**config.mk**
```make
export PLATFORM = ihp-sg13g2
export DESIGN_NAME = controlador_alineamiento
export DESIGN_NICKNAME = d
export VERILOG_FILES = /design/src/rtl/controlador_alineamiento.sv
export SDC_FILE = /design/constraint.sdc
export NUM_CORES = 1
export LEC_CHECK = 0
export ABC_AREA = 1
export BUFFER_PORTS_ARGS = -buffer_cell sg13g2_buf_2
export CAP_MARGIN = 5
export CORE_UTILIZATION = 55
export CTS_CLUSTER_DIAMETER = 200
export DETAILED_ROUTE_END_ITERATION = 8
export PLACE_DENSITY_LB_ADDON = 0.1
export SYNTH_ARGS = -nofsm -noshare
export SYNTH_HDL_FRONTEND = slang
export SYNTH_SLANG_ARGS = --single-unit
```
**constraint.sdc**
```tcl
create_clock -name clk -period 4.2 [get_ports clk]
set_input_delay 0.84 -clock clk [delete_from_list [all_inputs] [get_ports clk]]
set_output_delay 0.84 -clock clk [all_outputs]
set_load 0.1 [all_outputs]
```
**src/rtl/controlador_alineamiento.sv**
```systemverilog
// Word alignment controller for a 10-bit serial line: hunts for K28.5 commas,
// confirms alignment on consecutive boundaries and emits aligned words while in sync.
module controlador_alineamiento #(
    parameter int COMAS_SYNC      = 3,
    parameter int ERRORES_PERDIDA = 4
) (
    input  logic       clk,
    input  logic       rst,
    input  logic       entrada,
    input  logic       habilitar,
    output logic       rstContador,
    output logic [9:0] palabra,
    output logic       palabraValida,
    output logic       sincronizado,
    output logic       comaDetectada,
    output logic [1:0] estado
);

    localparam int CW = $clog2(COMAS_SYNC + 1);
    localparam int EW = $clog2(ERRORES_PERDIDA + 1);
    localparam logic [9:0] COMA_NEG = 10'b0011111010;
    localparam logic [9:0] COMA_POS = 10'b1100000101;

    typedef enum logic [1:0] {
        BUSCAR       = 2'd0,
        CONFIRMAR    = 2'd1,
        SINCRONIZADO = 2'd2
    } estado_t;

    estado_t       estado_q, estado_d;
    logic [9:0]    ventana_q, ventana_d;
    logic [3:0]    cont_bit_q, cont_bit_d;
    logic [CW-1:0] cuenta_comas_q, cuenta_comas_d;
    logic [EW-1:0] cuenta_err_q, cuenta_err_d;
    logic [9:0]    palabra_q, palabra_d;
    logic          palabra_valida_q, palabra_valida_d;
    logic          coma_q, coma_d;
    logic          rst_contador_q, rst_contador_d;

    logic       es_coma;
    logic       frontera;
    logic [3:0] unos;
    logic       palabra_erronea;

    // Every decision is taken on the window as it stood before this edge's shift.
    assign es_coma         = (ventana_q == COMA_NEG) || (ventana_q == COMA_POS);
    assign frontera        = (cont_bit_q == 4'd0);
    assign unos            = 4'($countones(ventana_q));
    assign palabra_erronea = (unos < 4'd4) || (unos > 4'd6);

    always_comb begin
        estado_d         = estado_q;
        ventana_d        = ventana_q;
        cont_bit_d       = cont_bit_q;
        cuenta_comas_d   = cuenta_comas_q;
        cuenta_err_d     = cuenta_err_q;
        palabra_d        = palabra_q;
        palabra_valida_d = 1'b0;
        coma_d           = 1'b0;

        if (habilitar) begin
            ventana_d  = {ventana_q[8:0], entrada};
            cont_bit_d = (cont_bit_q == 4'd9) ? 4'd0 : cont_bit_q + 4'd1;
            coma_d     = es_coma;

            unique case (estado_q)
                BUSCAR: begin
                    // A comma anywhere fixes the phase: this edge counts as a boundary.
                    if (es_coma) begin
                        cont_bit_d     = 4'd1;
                        cuenta_comas_d = CW'(1);
                        if (COMAS_SYNC <= 1) begin
                            estado_d     = SINCRONIZADO;
                            cuenta_err_d = '0;
                        end else begin
                            estado_d = CONFIRMAR;
                        end
                    end
                end
                CONFIRMAR: begin
                    if (frontera) begin
                        if (!es_coma) begin
                            estado_d = BUSCAR;
                        end else if (cuenta_comas_q >= CW'(COMAS_SYNC - 1)) begin
                            cuenta_comas_d = CW'(COMAS_SYNC);
                            estado_d       = SINCRONIZADO;
                            cuenta_err_d   = '0;
                        end else begin
                            cuenta_comas_d = cuenta_comas_q + CW'(1);
                        end
                    end
                end
                SINCRONIZADO: begin
                    if (frontera) begin
                        palabra_d        = ventana_q;
                        palabra_valida_d = 1'b1;
                        if (!palabra_erronea) begin
                            cuenta_err_d = '0;
                        end else if (cuenta_err_q >= EW'(ERRORES_PERDIDA - 1)) begin
                            cuenta_err_d = EW'(ERRORES_PERDIDA);
                            estado_d     = BUSCAR;
                        end else begin
                            cuenta_err_d = cuenta_err_q + EW'(1);
                        end
                    end
                end
                default: estado_d = BUSCAR;
            endcase
        end

        rst_contador_d = (estado_d == BUSCAR);
    end

    always_ff @(posedge clk) begin
        if (rst) begin
            estado_q         <= BUSCAR;
            ventana_q        <= '0;
            cont_bit_q       <= '0;
            cuenta_comas_q   <= '0;
            cuenta_err_q     <= '0;
            palabra_q        <= '0;
            palabra_valida_q <= 1'b0;
            coma_q           <= 1'b0;
            rst_contador_q   <= 1'b1;
        end else begin
            estado_q         <= estado_d;
            ventana_q        <= ventana_d;
            cont_bit_q       <= cont_bit_d;
            cuenta_comas_q   <= cuenta_comas_d;
            cuenta_err_q     <= cuenta_err_d;
            palabra_q        <= palabra_d;
            palabra_valida_q <= palabra_valida_d;
            coma_q           <= coma_d;
            rst_contador_q   <= rst_contador_d;
        end
    end

    assign estado        = estado_q;
    assign sincronizado  = (estado_q == SINCRONIZADO);
    assign palabra       = palabra_q;
    assign palabraValida = palabra_valida_q;
    assign comaDetectada = coma_q;
    assign rstContador   = rst_contador_q;

endmodule

```
==> results of run 1 <==
layout make-up:
class / instances / share of cell area
sequential: 34 / 0.425
multi-input combinational: 159 / 0.370
tie: 34 / 0.0630
timing repair buffer: 27 / 0.0588
inverter: 28 / 0.0417
clock buffer: 9 / 0.0333
clock inverter: 6 / 0.00833
through the flow:
step                hold WS, ns  setup slack [ns]   util
floorplan                 0.290              2.09      -
global placement          0.316              2.29  0.639
detailed placement        0.322              2.19  0.639
CTS                       0.328              2.34  0.667
global route              0.356              2.27  0.667
finish                    0.328              2.35  0.667
metal layers:
layer | vias up | wire length [um] | track usage
Metal1 | 889 | - | -
Metal2 | 713 | 2910 | 0.172
Metal3 | 22 | 2560 | 0.109
Metal4 | 0 | 134 | 0
Metal5 | - | 0 | 0
critical path, stage by stage (launching register included):
cell	delay, ns
dfrbpq_1	0.24
inv_1	0.06
nor2_1	0.20
buf_2	0.28
synth_stat cells (2+ instances only):
master    number  share of area
a21o_1         2         0.0076
a21oi_1       34          0.092
a21oi_2        2         0.0086
and3_1         2         0.0076
buf_1          5          0.011
dfrbpq_1      34           0.50
inv_1         22          0.036
inv_2          6          0.013
nand2_1       25          0.054
nand2_2       15          0.049
nand2b_1       2         0.0054
nand3_1       12          0.032
nand4_1        2         0.0065
nor2_1        16          0.035
nor2_2         2         0.0065
nor2b_1        2         0.0054
nor3_1         6          0.016
nor4_1         4          0.013
o21ai_1       29          0.078
xnor2_1        2         0.0086
state kept, by name, indices dropped and copies added (netlist names):
register and count:
comaDetectada 1, cont_bit_q 4, cuenta_comas_q 2, cuenta_err_q 3, estado 2, palabra 10
palabraValida 1, rstContador 1, ventana_q 10
cells by family (layout without fill, tap and decap cells):
group                  after synthesis  in the layout  synth area share
buffers and inverters               35             70            0.0707
other                                1             34           0.00216
AO/OA/AOI/OAI                       67             67             0.186
XOR/XNOR                             2              2           0.00864
AND/OR/NAND/NOR                     90             90             0.237
flip-flops                          34             34             0.496
power by group:
| part | switching (mW) | internal (mW) | total [mW] |
|---|---|---|---|
| Sequential | 0.00634 | 0.446 | 0.453 |
| Combinational | 0.0449 | 0.0192 | 0.0641 |
| Clock | 0.0779 | 0.0826 | 0.161 |
| Total | 0.129 | 0.548 | 0.677 |
final timing paths:
check	startpoint	to	slack, ns
worst min-delay path	cuenta_comas_q[1]	cuenta_comas_q[1]	0.33
worst min register to register	cuenta_comas_q[1]	cuenta_comas_q[1]	0.33
worst max register to register	ventana_q[1]	rstContador	2.56
worst max-delay path	estado[1]	sincronizado	2.35
==> results.md, run 1 <==
- Die height: 113 um
- Slew Limit Fails: 0
- Unique cell type count in the Yosys netlist: 25
- Actual slew at the worst max-slew pin: 0.247 ns
- Startpoint types: flop
- Max-fanout violation count: 0
- Endpoints failing hold: 0
- CTS Sinks: 34
- Clock Pin Slew Worst Setup and Hold Paths: 0.04 ns
- # IOs: 20
- Worst vdd ir: ~1100 uV
- Reg2Reg Depth: 17
- # setup viols final: 0
- Placed inst area: 3760 um^2
- Clk root buf: buf_4
- Seq/Total Area, Yosys: 0.496
- CP required: 3.36 ns
- Port bufs: 19
- Clock skew after layout: slightly below 0.005 ns
- RSZ-0062 raised after global routing: false
- Tmin final: between 1.5 and 2 ns
- Total power: 0.677 mW
- Inst Count DP: 282
- DRT antenna net count: 0
- Multi-input gate area: 1450 um^2
- Share of post-route cells with drive strength above 1: 0.178
- Arr. time, crit path: 1.01 ns
- Antenna violations before repair: 0
- Hold Crit Depth: 2
- CTS tree: done
- Post-cts hold buffer count: 0
- Total Negative Setup Slacks: 0 ns
- CTS H-Tree Depth: 3
- GRT Overall Usage: 0.0683
- Power per Cell Area: 173 nW/um^2
- Drt total wl: 5610 um
- #FFs+latches synth: 34
- Number of setup buffers added after CTS: 0
- Finished Layout Cells: 297
- Remaining DRCs: 0
- Global route overflow: 0
- Resized Gates After CTS: 0
- Most frequent cells in the layout: a21oi_1, dfrbpq_1, tiehi
- First-pass GRT wire length: approximately 9500 um
- Post-synthesis instance total: 229
- Largest net degree at the start of global routing: 9
- DP HPWL: 4490 um
- Pre-antenna DRT Iters: 4
- Synth Cell Area: 3360 um^2
- FP Rows: 20
- Primary FF master, synth: dfrbpq_1
- Avg Cell Area, Syn: 14.7 um^2
- Period utilisation layout: 0.440
- Leakage: ~140 nW
- Initial DRC Count: around 100
- Nets: 297
- Num CTS Buffers: 9
- Starting density of the core: 0.572
- Avg Vias per Cell: 5.47
- Final Cell Area: 3920 um^2
- Status: complete, no violations
- Crit path kind: flop to output port
- Critical path peak fanout: 5
- Routed len/inst: 18.9 um
- Worst slew margin: 0.901
- Register area: 1670 um^2
- Die ar.: 12,800 um^2
- Routed via count: 1,624
- Area grow syn2layout: 16.6%
- Ant. Diodes: 0
- Gpl congestion: 0.472
- Worst-Skew Late Latency: 0.23 ns
- Crit end category: output port
- Ys Warns: 1
- Fmax: 0.541 GHz
- Die extent in x: 113 um
- Tap Count: 0
- Fillers: ~320
- HP Class: flop to flop
- Max cap viols: 0
- Vias in the first global route: ~1,600
- Maximum root-to-sink buffer count: 2
- Core Area: about 6000 um^2
No activity file was read; power rests on OpenSTA's default activity.
==> inputs of run 2 (changes only) <==
ABC_AREA = 0   (was 1)
CORE_ASPECT_RATIO = 1.75   (was not set)
clock period = 1.9 ns   (was 4.2 ns; I/O delays follow)
==> run 2 against run 1 <==
Compared with the run above: critical path depth rose by 8; synthesized cell count rose by 17%; clock skew shrank 0.0019 ns; critical path type is now flop to flop; critical endpoint is now cuenta_err_q[0].
==> results.md, run 2 <==
- Status: complete, no violations
- Startpoint types: flop
- Worst Hold End: palabra[6]
- DP HPWL: 5500 um (+23%)
- Num CTS Buffers: 9 (unchanged)
- Sw power: 0.241 mW (+87%)
- Clk root buf: buf_4
- Worst-Skew Late Latency: 0.22 ns (about the same)
- Total Negative Setup Slacks: 0 ns (unchanged)
- Core Area: 6600 um^2 (+12%)
- FP Rows: 28 (+40%)
- Top-count cell post-synth: nand2_1
- Avg Cell Area, Syn: 14.1 um^2 (-4.0%)
- CTS Sinks: 34 (unchanged)
- # setup viols final: 0 (unchanged)
- Clock Pin Slew Worst Setup and Hold Paths: 0.04 ns (about the same)
- Die extent in x: 97.7 um (-14%)
- Primary FF master, synth: dfrbpq_1
- Synth top area share: 0.440 (-0.0560)
- Starting density of the core: 0.574 (+0.00202)
- DRT antenna net count: 0 (unchanged)
- Max cap viols: 0 (unchanged)
- Initial DRC Count: 122 (+17%)
- Clock skew after layout: 0.00305 ns (-0.00190 ns)
- Finished Layout Cells: 354 (+19%)
- Critical path peak fanout: 5 (unchanged)
- Die height: 145 um (+28%)
- Commonest non-fill, non-tap cell in the layout: nand2_1
- Avg Vias per Cell: 5.94 (+8.6%)
- CTS H-Tree Depth: 3 (unchanged)
- Final core utilization: 0.683 (+0.0166)
- Slew Limit Fails: 0 (unchanged)
- Area grow syn2layout: 19.1%
- # IOs: 20 (unchanged)
- Hold Slack: 0.299 ns (-0.0296 ns)
- Max-fanout violation count: 0 (unchanged)
- HP Class: flop to flop
- Synth area leaders: dfrbpq_1, nand2_1, a21oi_1, nor2_1, nor3_1
- Endpoints failing hold: 0 (unchanged)
- Switching Share: 0.169 (-0.0216)
- Crit end category: flop
- Power per Cell Area: 316 nW/um^2 (+83%)
- Seq/Total Area, Yosys: 0.440 (-0.0560)
- Largest area contributor in the netlist: dfrbpq_1
- Crit path kind: flop to flop
- Gpl congestion: 0.513 (+8.6%)
- Nets: 354 (+19%)
- Arr. time, crit path: 1.94 ns (+0.93 ns)
- Tmin final: 1.83 ns
- Synth Cell Area: 3790 um^2 (+13%)
- Pre-antenna DRT Iters: 4 (unchanged)
- Clock group share of total power: 0.247 (+0.010)
- Maximum root-to-sink buffer count: 2 (unchanged)
- Routed len/inst: 20.4 um (+7.9%)
- First-pass GRT wire length: 11,700 um (+22%)
- Global route overflow: 0 (unchanged)
- Seq pwr share: 0.690 (+0.022)
- Unique cell type count in the Yosys netlist: 32 (+28%)
- Port bufs: 19 (unchanged)
- CTS tree: done
- Worst slew margin: 0.875 (-0.0266)
- Actual slew at the worst max-slew pin: 0.314 ns (+0.0668 ns)
- Ant. Diodes: 0 (unchanged)
- Drt total wl: 7210 um (+29%)
- Gate power share: 0.063 (-0.032)
- Inst Count DP: 330 (+17%)
- Reg-to-Reg End: cuenta_err_q[0]
- Reg2Reg Depth: 11 (-6)
- Vias in the first global route: 1,919 (+19%)
- Remaining DRCs: 0 (unchanged)
- R2r startpoint: ventana_q[7]
- Tap Count: 0 (unchanged)
- Routed via count: 2,102 (+29%)
- #FFs+latches synth: 34 (unchanged)
- Internal Power: 1.18 mW (+120%)
- Post-synthesis instance total: 269 (+17%)
- Fmax: 0.546 GHz
- Period utilisation layout: 0.964
- Leakage: 146 nW (+6.8%)
- Largest net degree at the start of global routing: 9 (unchanged)
- Commonest cells in the netlist: nand2_1, a21oi_1, dfrbpq_1, nor2_1, buf_1
- Share of post-route cells with drive strength above 1: 0.130 (-0.0485)
- Ys Warns: 1 (unchanged)
- Die ar.: 14,200 um^2 (+11%)
- Hold Crit Depth: 2 (unchanged)
- CP required: 2.01 ns (-1.35 ns)
- GRT Overall Usage: 0.0752 (+0.00685)
- Most frequent cells in the layout: nand2_1, tiehi, a21oi_1
- Antenna violations before repair: 0 (unchanged)
- Start point of the worst hold path: palabra[6]
- R2R Setup Slk: 0.07 ns (-2.49 ns)
- Worst vdd ir: 3900 uV (+260%)
-- run 2: power by group through the flow --
| stage | sequential, mW | clock (mW) | combinational, mW |
|---|---|---|---|
| finish | 0.983 | 0.351 | 0.0901 |
| global route | 0.983 | 0.396 | 0.100 |
| global placement | 0.994 | 0 | 0.0848 |
| floorplan | 1.00 | 0 | 0.0532 |
| CTS | 0.983 | 0.359 | 0.0863 |
| detailed placement | 0.994 | 0 | 0.0860 |
-- run 2: area by class of cell --
class	count	area [um^2]
Inverter	9	49.0
Clock inverter	6	32.7
Multi-Input combinational cell	207	1940
Timing Repair Buffer	55	443
Clock buffer	9	131
Sequential cell	34	1670
Tie cell	34	247
Fill cell	350	2090
-- run 2: worst max-delay path by stage --
stage                 startpoint         endpoint  slack (ns)  cells past startpoint
floorplan           ventana_q[7]  cuenta_err_q[0]        0.20                     11
global placement    ventana_q[7]  cuenta_err_q[0]        0.12                     10
detailed placement  ventana_q[7]  cuenta_err_q[0]        0.05                     10
CTS                 ventana_q[7]  cuenta_err_q[0]        0.04                     10
global route        ventana_q[7]  cuenta_err_q[0]       -0.03                     11
finish              ventana_q[7]  cuenta_err_q[0]        0.07                     11
-- run 2: stage by stage --
stage	power, mW	instance area [um^2]	worst slack [ns]
6_report	1.42	4510	0.0677
3_5_place_dp	1.08	4250	0.0546
5_1_grt	1.48	4510	-0.0329
4_1_cts	1.43	4410	0.0365
3_3_place_gp	1.08	4250	0.122
2_1_floorplan	1.06	4030	0.201
-- run 2: timing repair --
action	in CTS	in global routing
setup buffers	0	9
hold buffers	0	0
setup endpoints to repair	0	5
gates resized for setup	0	11
-- run 2: logic make-up (layout without fill, tap and decap cells) --
kind of cell           after synthesis  count (layout)  synth area share
multiplexers                         2               2           0.00958
flip-flops                          34              34             0.440
other                                1              34           0.00192
XOR/XNOR                             8               8            0.0307
AND/OR/NAND/NOR                    135             135             0.304
AO/OA/AOI/OAI                       62              62             0.162
buffers and inverters               27              79            0.0522
-- run 2: critical path, cell delays in order (launching register included) --
cell	delay, ns
dfrbpq_2	0.20
xnor2_1	0.12
xnor2_1	0.23
xnor2_1	0.22
buf_2	0.15
nor3_1	0.04
a21o_1	0.11
nor4_2	0.13
a22oi_1	0.13
o21ai_1	0.18
or4_1	0.16
a21oi_2	0.05
-- run 2: per-layer routing --
layer / share of wire / vias up / wire length (um) / global-route usage
Metal4: 0.050 / 0 / 363 / 0.00369
Metal5: 0 / - / 0 / 0
Metal1: - / 1076 / - / -
Metal2: 0.59 / 963 / 4260 / 0.217
Metal3: 0.36 / 63 / 2590 / 0.0938
